`src/rtl/pc_gen_pkg.sv`:
```
// Shared types and constants for the IF-stage program-counter generator.
package pc_gen_pkg;

  typedef enum logic [1:0] {
    ST_BOOT = 2'd0,
    ST_RUN  = 2'd1,
    ST_HALT = 2'd2
  } pc_state_t;

  localparam int         PC_INC     = 4;
  localparam logic [1:0] ALIGN_MASK = 2'h3;

  function automatic logic is_misaligned(input logic [1:0] lsb);
    return (lsb & ALIGN_MASK) != 2'b00;
  endfunction

endpackage

```
`src/rtl/pc_gen_unit_ras.sv`:
```
// Return-address stack: circular storage with a saturating depth count,
// so overflow silently overwrites the oldest entry.
module pc_ras #(
  parameter int RAS_DEPTH = 4,
  parameter int XLEN      = 32
) (
  input  logic            clk,
  input  logic            rst,
  input  logic            push,
  input  logic            pop,
  input  logic [XLEN-1:0] push_data,
  output logic [XLEN-1:0] top,
  output logic            empty
);
  localparam int PW = $clog2(RAS_DEPTH);

  logic [XLEN-1:0] mem_reg [RAS_DEPTH];
  logic [PW-1:0]   ptr_reg;
  logic [PW:0]     count_reg;
  logic [PW-1:0]   top_idx;
  logic [PW-1:0]   wr_idx;
  logic            do_pop;

  assign top_idx = ptr_reg - PW'(1);
  assign top     = mem_reg[top_idx];
  assign empty   = (count_reg == '0);
  // A pop on an empty stack is dropped; push+pop rewrites the top in place.
  assign do_pop  = pop & ~empty;
  assign wr_idx  = do_pop ? top_idx : ptr_reg;

  always_ff @(posedge clk or negedge rst) begin
    if (!rst) begin
      ptr_reg   <= '0;
      count_reg <= '0;
    end else if (push && !do_pop) begin
      ptr_reg <= ptr_reg + PW'(1);
      if (count_reg != (PW+1)'(RAS_DEPTH))
        count_reg <= count_reg + (PW+1)'(1);
    end else if (do_pop && !push) begin
      ptr_reg   <= ptr_reg - PW'(1);
      count_reg <= count_reg - (PW+1)'(1);
    end
  end

  always_ff @(posedge clk) begin
    if (push)
      mem_reg[wr_idx] <= push_data;
  end

endmodule

```
`src/rtl/pc_gen_unit.sv`:
```
// IF-stage PC generator: boot/run/halt control, priority next-PC mux, fetch handshake.
// Optional return-address stack enabled by defining PC_RAS_EN.
module pc_gen_unit
  import pc_gen_pkg::*;
#(
  parameter int              XLEN      = 32,
  parameter logic [XLEN-1:0] RESET_VEC = '0,
  parameter logic [XLEN-1:0] TRAP_VEC  = XLEN'('h100),
  parameter int              RAS_DEPTH = 4
) (
  input  logic            clk,
  input  logic            rst,
  input  logic            halt_req,
  input  logic            fetch_ready,
  input  logic            stall,
  input  logic            redirect_valid,
  input  logic [XLEN-1:0] redirect_pc,
  input  logic            trap_valid,
  input  logic            call_push,
  input  logic            ret_pop,
  output logic [XLEN-1:0] pc,
  output logic            pc_valid,
  output logic [XLEN-1:0] pc_plus4,
  output logic            misalign_err
);
  pc_state_t       state_reg, state_next;
  logic [XLEN-1:0] pc_reg, pc_next;
  logic            misalign_reg, misalign_next;
  logic            advance;
  logic            ras_hit;
  logic [XLEN-1:0] ras_top;

  assign pc           = pc_reg;
  assign pc_plus4     = pc_reg + XLEN'(PC_INC);
  assign pc_valid     = (state_reg == ST_RUN);
  assign misalign_err = misalign_reg;
  assign advance      = pc_valid & fetch_ready & ~stall;

`ifdef PC_RAS_EN
  logic ras_empty;

  pc_ras #(
    .RAS_DEPTH (RAS_DEPTH),
    .XLEN      (XLEN)
  ) u_ras (
    .clk       (clk),
    .rst       (rst),
    .push      (advance & call_push),
    .pop       (advance & ret_pop),
    .push_data (pc_plus4),
    .top       (ras_top),
    .empty     (ras_empty)
  );

  assign ras_hit = ret_pop & ~ras_empty;
`else
  localparam int unused_ras_depth = RAS_DEPTH;
  logic unused_ras_inputs;

  assign unused_ras_inputs = call_push ^ ret_pop;
  assign ras_top           = '0;
  assign ras_hit           = 1'b0;
`endif

  always_comb begin
    state_next = state_reg;
    case (state_reg)
      ST_BOOT: state_next = ST_RUN;
      // Leave RUN only once the outstanding request has been accepted.
      ST_RUN:  if (halt_req && (!pc_valid || fetch_ready)) state_next = ST_HALT;
      ST_HALT: if (!halt_req) state_next = ST_RUN;
      default: state_next = ST_BOOT;
    endcase
  end

  always_comb begin
    pc_next       = pc_reg;
    misalign_next = 1'b0;
    // Flushes override stall/backpressure/halt, but not the boot cycle.
    if (state_reg != ST_BOOT) begin
      if (trap_valid) begin
        pc_next = TRAP_VEC;
      end else if (redirect_valid && is_misaligned(redirect_pc[1:0])) begin
        pc_next       = TRAP_VEC;
        misalign_next = 1'b1;
      end else if (redirect_valid) begin
        pc_next = redirect_pc;
      end else if (advance) begin
        pc_next = ras_hit ? ras_top : pc_plus4;
      end
    end
  end

  always_ff @(posedge clk or negedge rst) begin
    if (!rst) begin
      state_reg    <= ST_BOOT;
      pc_reg       <= RESET_VEC;
      misalign_reg <= 1'b0;
    end else begin
      state_reg    <= state_next;
      pc_reg       <= pc_next;
      misalign_reg <= misalign_next;
    end
  end

endmodule

```
`config.mk`:
```
export PLATFORM = asap7
export DESIGN_NAME = pc_gen_unit
export DESIGN_NICKNAME = d
export VERILOG_FILES = /design/src/rtl/pc_gen_pkg.sv /design/src/rtl/pc_gen_unit_ras.sv /design/src/rtl/pc_gen_unit.sv
export SDC_FILE = /design/constraint.sdc
export NUM_CORES = 1
export LEC_CHECK = 0
export BUFFER_PORTS_ARGS = -buffer_cell BUFx2_ASAP7_75t_R
export CORE_MARGIN = 2
export CORE_UTILIZATION = 46
export CORNER = BC
export CTS_BUF_LIST = BUFx4_ASAP7_75t_R
export DETAILED_ROUTE_END_ITERATION = 10
export PLACE_DENSITY_LB_ADDON = 0.12
export SYNTH_ARGS = -nofsm -noshare
export SYNTH_HDL_FRONTEND = slang
export SYNTH_SLANG_ARGS = --single-unit
```
`constraint.sdc`:
```
# times in ps, capacitances in fF
create_clock -name clk -period 246 [get_ports clk]
set_clock_uncertainty 5 [all_clocks]
set_input_delay 49.2 -clock clk [delete_from_list [all_inputs] [get_ports clk]]
set_output_delay 49.2 -clock clk [all_outputs]
set_load 10 [all_outputs]
```
==> results of run 1 <==
==> cells in the final DEF, fill, tap and decap left out, drive strengths merged <==
master | Yosys | routed
BUF | 17 | 157
INV | 39 | 39
DFFASRHQN | 33 | 33
TIEHI | 1 | 33
AO21 | 31 | 31
AO32 | 20 | 20
AND2 | 17 | 17
XNOR2 | 15 | 15
OR3 | 13 | 13
AND3 | 12 | 12
OA21 | 8 | 8
NOR2 | 8 | 8
OR4 | 7 | 7
OAI21 | 7 | 7
NAND2 | 7 | 7
OR2 | 6 | 6
AO22 | 6 | 6
OR5 | 4 | 4
TIELO | 1 | 4
AOI21 | 3 | 3
AND4 | 2 | 2
XOR2 | 1 | 1
OA211 | 1 | 1
OAI22 | 1 | 1
==> layer usage <==
layer | wire [microns] | GRT usage, % | vias to the layer above
M1 | - | - | 1210
M2 | 347 | 15.6 | 1675
M3 | 452 | 14.8 | 212
M4 | 121 | 3.49 | 66
M5 | 69 | 3.07 | 0
M6 | 0 | 0 | 0
M7 | 0 | 0 | -
==> power groups by stage <==
stage | registers, uW | logic [uW] | clock network [uW]
5_1_grt | 178 | 434 | 152
3_3_place_gp | 179 | 385 | 0
3_5_place_dp | 180 | 386 | 0
2_1_floorplan | 190 | 273 | 0
4_1_cts | 176 | 421 | 145
6_report | 176 | 421 | 145
==> worst paths after layout <==
kind                            slack (ps)  startpoint      endpoint
worst max-delay path                   -71       pc[5]  pc_plus4[29]
worst min-delay path                    16         rst        pc[21]
worst max register to register           3       pc[5]        pc[27]
worst min register to register          51       pc[6]         pc[6]
max in group asynchronous              191         rst         pc[7]
min in group clk                        18    halt_req  state_reg[1]
==> per-stage QoR <==
stage               total power, uW  setup WS, ps  hold WS (ps)  TNS [ps]  util, %
floorplan                       463         -75.7          27.3     -1498        -
global placement                564         -34.2          51.3      -343     67.9
detailed placement              566         -36.6          50.7      -361     67.9
CTS                             742         -73.4          17.2     -1177     73.9
global route                    763         -79.3          16.3     -1344     74.3
finish                          742         -71.1          16.2     -1144     74.3
==> logic make-up after synthesis <==
group | after synthesis | share of synthesized area, %
compound gates | 77 | 24.4
xor+xnor | 16 | 7.86
flops | 33 | 37.7
buf+inv | 56 | 8.91
simple gates | 76 | 20.9
other cells | 2 | 0.263
==> timing repair <==
action | in CTS | in global routing
setup buffers | 8 | 4
pin swaps | 21 | 11
resized for setup | 89 | 4
hold buffers | 0 | 0
endpoints found under the setup margin | 26 | 32
==> area by class of cell <==
cell class	instances	area [sq um]
Multi-Input combinational cell	169	18.1
Inverter	39	1.72
Tie cell	37	1.62
Timing Repair Buffer	149	14.2
Sequential cell	33	12.5
Fill cell	383	17.6
Clock buffer	8	0.816
Tap cell	60	1.75
==> impl_metrics.json, run 1 <==
{
  "synth_top_area_share_pct": 37.7,
  "cap_viol_max_count": 0,
  "async_flop_share_pct": 100,
  "ys_seq_area_share_pct": 37.7,
  "track_usage_pct": 7.55,
  "layout.cells.non_filler": 495,
  "clock-sinks": 33,
  "num_vias": 3163,
  "grt_pass1_vias": 2903,
  "finalMaxSlewViolations": 0,
  "worst_setup_path_start_kind": "register",
  "drt_first_pass_iters": 3,
  "ys_types": 28,
  "p_comb_share_pct": 56.7,
  "drc": 0,
  "crit_cells": 7,
  "clk_pin_slew_ps": 16,
  "clkPwrFrac_pct": 19.6,
  "syn-cell-area_sq_um": 33.2,
  "cp.required_ps": 192,
  "worstSetupEndpointType": "primary output",
  "finalHoldViolCount": 0,
  "slowest_stage": "DFFASRHQNx1",
  "place_inst": 478,
  "port_buffers": 100,
  "ioPinCount": 107,
  "violations": "negative setup slack",
  "synth.most_common_cell": "INVx1",
  "cts-root-buf": "BUFx4",
  "cts_tree": "built",
  "area_growth_pct": 52.6,
  "netlist_instances": 260,
  "post-route-min-period_ps": 317,
  "yosys.area.top_type": "DFFASRHQNx1",
  "die_x_microns": 12.5,
  "synthFlopType": "DFFASRHQNx1",
  "syn_avg_cell_area_sq_um": 0.128,
  "status": "complete, but fails checks",
  "grt_max_degree": 34,
  "yosysWarnings": 1,
  "powerDensity_mw_per_mm2": 14600,
  "critPathKind": "reg -> out",
  "wl_per_cell_microns": 2.00,
  "seq_power_share_pct": 23.8,
  "fin_crit_sh_pct": 129,
  "fin_area_sq_um": 50.7,
  "setup_viol": 25,
  "place_hpwl_microns": 782,
  "vias_per_cell": 6.39,
  "rr_worst_depth": 8,
  "place_congestion": 0.553,
  "worst_pin_slew_ps": 116,
  "drtAntennaViolNets": 0,
  "synthTopCellsByCount": "INVx1, DFFASRHQNx1, AO21x1, AO32x1, AND2x2",
  "sw_frac_of_total_pct": 45.7,
  "clk_path_buf_depth": 2,
  "yosys-top-cells-area": "DFFASRHQNx1, AO21x1, AO32x1",
  "peakVddDrop_mv": 4.09,
  "crit_buf_inv": 1,
  "crit_family": "simple AND/OR/NAND/NOR gates",
  "crit_fanout": 4,
  "p_sw_uw": 339,
  "rsz0062_at_grt": "true",
  "placedInstanceArea_sq_um": 46.3,
  "hold_class": "in -> async",
  "slew_headroom_pct": 63.7,
  "cts_buffers": 5,
  "fin_nets": 475,
  "core_sq_um": 68.2,
  "power.internal_uw": 403,
  "drt_wl_total_microns": 991,
  "fmax_mhz": 3150,
  "grt_pass1_wl_mm": 1.49,
  "start_util_pct": 48.7,
  "clock_latency_ps": 41,
  "drive_above_1_share_pct": 49.2,
  "ys_seq_elements": 33,
  "drtIter0Drc": 130,
  "slowest_delay_ps": 43,
  "antenna_cells": 0,
  "grt-ovfl-total": 0,
  "std_cell_rows": 30,
  "largest_reg_flops": 30,
  "leakage_uw": 0.0343,
  "arrival_ps": 263,
  "dieArea_sq_um": 156,
  "die_h_microns": 12.5,
  "cts-htree-levels": 2,
  "worst_slack_ps": -71.1,
  "crit_chain": "OR5x1 -> OR4x1 -> OR3x2 -> OR3x1 -> OA21x2 -> NOR2x2 -> BUFx6f"
}
Power figures use the tool's default switching activity.
==> inputs of run 2 (changes only) <==
PLACE_DENSITY = 0.85   (was not set)
PLACE_DENSITY_LB_ADDON = not set   (was 0.12)
==> impl_metrics.json, run 2 (synthesized netlist as in run 1, its figures left out) <==
{
  "rr_worst_depth": 7,
  "arrival_ps": 263,
  "leakage_uw": 0.0345,
  "fin_crit_sh_pct": 129,
  "cts-htree-levels": 2,
  "drt_first_pass_iters": 4,
  "cts_tree": "built",
  "fmax_mhz": 3150,
  "slew_headroom_pct": 65.4,
  "r2r-start": "pc[10]",
  "worst_setup_path_start_kind": "register",
  "track_usage_pct": 7.64,
  "layout_common_cells": "BUFx2, BUFx3, INVx1, DFFASRHQNx1, TIEHIx1",
  "cts-root-buf": "BUFx4",
  "start_util_pct": 48.7,
  "grt-ovfl-total": 0,
  "grt_pass1_vias": 3124,
  "area_growth_pct": 52.6,
  "drtAntennaViolNets": 0,
  "critPathKind": "reg -> out",
  "clock_latency_ps": 41,
  "use_m3_pct": 15.8,
  "grt_pass1_wl_mm": 1.53,
  "crit_fanout": 4,
  "placedInstanceArea_sq_um": 46.3,
  "worstSetupEndpointType": "primary output",
  "ioPinCount": 107,
  "place_inst": 477,
  "core_sq_um": 68.2,
  "port_buffers": 100,
  "cp.required_ps": 192,
  "violations": "negative setup slack",
  "num_vias": 3219,
  "rrSetupSlack_ps": 0.5,
  "cts_buffers": 5,
  "fin_nets": 476,
  "fin_area_sq_um": 50.7,
  "setup_viol": 25,
  "powerDensity_mw_per_mm2": 14300,
  "drc": 0,
  "r2r_end": "pc[24]",
  "drtIter0Drc": 57,
  "rsz0062_at_grt": "true",
  "die_x_microns": 12.5,
  "fill_cells": 349,
  "total_power_uw": 726,
  "final_common_cell": "BUFx2",
  "finalMaxSlewViolations": 0,
  "drt_wl_total_microns": 985,
  "place_hpwl_microns": 791,
  "dieArea_sq_um": 156,
  "tns_ps": -1136,
  "clk_path_buf_depth": 2,
  "grt_max_degree": 34,
  "top_usage_layer": "M3",
  "gr-usage-m2_pct": 15.0,
  "cap_viol_max_count": 0,
  "place_congestion": 0.578,
  "holdWs_ps": 16.5,
  "die_h_microns": 12.5,
  "finalHoldViolCount": 0,
  "drive_above_1_share_pct": 48.6,
  "status": "complete, but fails checks",
  "peakVddDrop_mv": 4.41,
  "post-route-min-period_ps": 317,
  "worst_slack_ps": -71.2,
  "std_cell_rows": 30,
  "antenna_cells": 0,
  "vias_per_cell": 6.49,
  "hold_class": "in -> async",
  "clock-sinks": 33,
  "worst_pin_slew_ps": 111,
  "hold_buffers": 0,
  "largest_reg_flops": 30,
  "use_m4_pct": 3.64,
  "layout.cells.non_filler": 496,
  "clk_pin_slew_ps": 17,
  "wl_per_cell_microns": 1.99
}
==> run 2: critical path, stage by stage, from the launching register on <==
cell         delay, ps
DFFASRHQNx1         49
OR4x1               34
OR4x1               36
OR3x2               29
OR3x1               24
OA21x2              23
NOR2x2               8
BUFx6f              16
==> run 2: cell type report <==
class	instances	area, sq um	share of cell area, %
Multi-Input combinational cell	169	18.0	35.5
Timing Repair Buffer	150	14.4	28.4
Sequential cell	33	12.5	24.7
Tap cell	60	1.75	3.45
Inverter	39	1.71	3.36
Tie cell	37	1.62	3.19
Clock buffer	6	0.612	1.21
Clock inverter	2	0.117	0.230
==> run 2: power by group <==
part / internal (uW) / total, uW / switching, uW
clock: 60.8 / 129 / 68.6
sequential: 162 / 177 / 15.0
combinational: 163 / 420 / 256
==> run 2: routing by layer <==
| metal | vias to the layer above | wire length (microns) |
|---|---|---|
| M1 | 1213 | - |
| M2 | 1698 | 315 |
| M3 | 251 | 469 |
| M4 | 57 | 139 |
| M5 | 0 | 60 |
| M6 | 0 | 0 |
| M7 | - | 0 |
==> run 2: what timing repair did <==
item,CTS,global route
endpoints found under the setup margin,27,28
resized for setup,86,5
setup buffers,7,8
pin swaps,22,14
==> run 2: metrics by stage <==
step	util (%)	setup WS (ps)
after global placement	67.8	-36.5
after floorplan	-	-75.7
after global routing	74.3	-75.9
after detailed placement	67.8	-38.7
final	74.3	-71.2
after CTS	73.7	-70.3
==> run 2: worst max-delay path by stage <==
| stage | slack, ps | from | to | depth (start not counted) |
|---|---|---|---|---|
| floorplan | -76 | pc[2] | pc_plus4[29] | 7 |
| global placement | -36 | pc[10] | pc_plus4[29] | 7 |
| detailed placement | -39 | pc[10] | pc_plus4[29] | 7 |
| CTS | -70 | pc[5] | pc_plus4[27] | 7 |
| global route | -76 | pc[12] | pc_plus4[29] | 7 |
| finish | -71 | pc[10] | pc_plus4[29] | 7 |
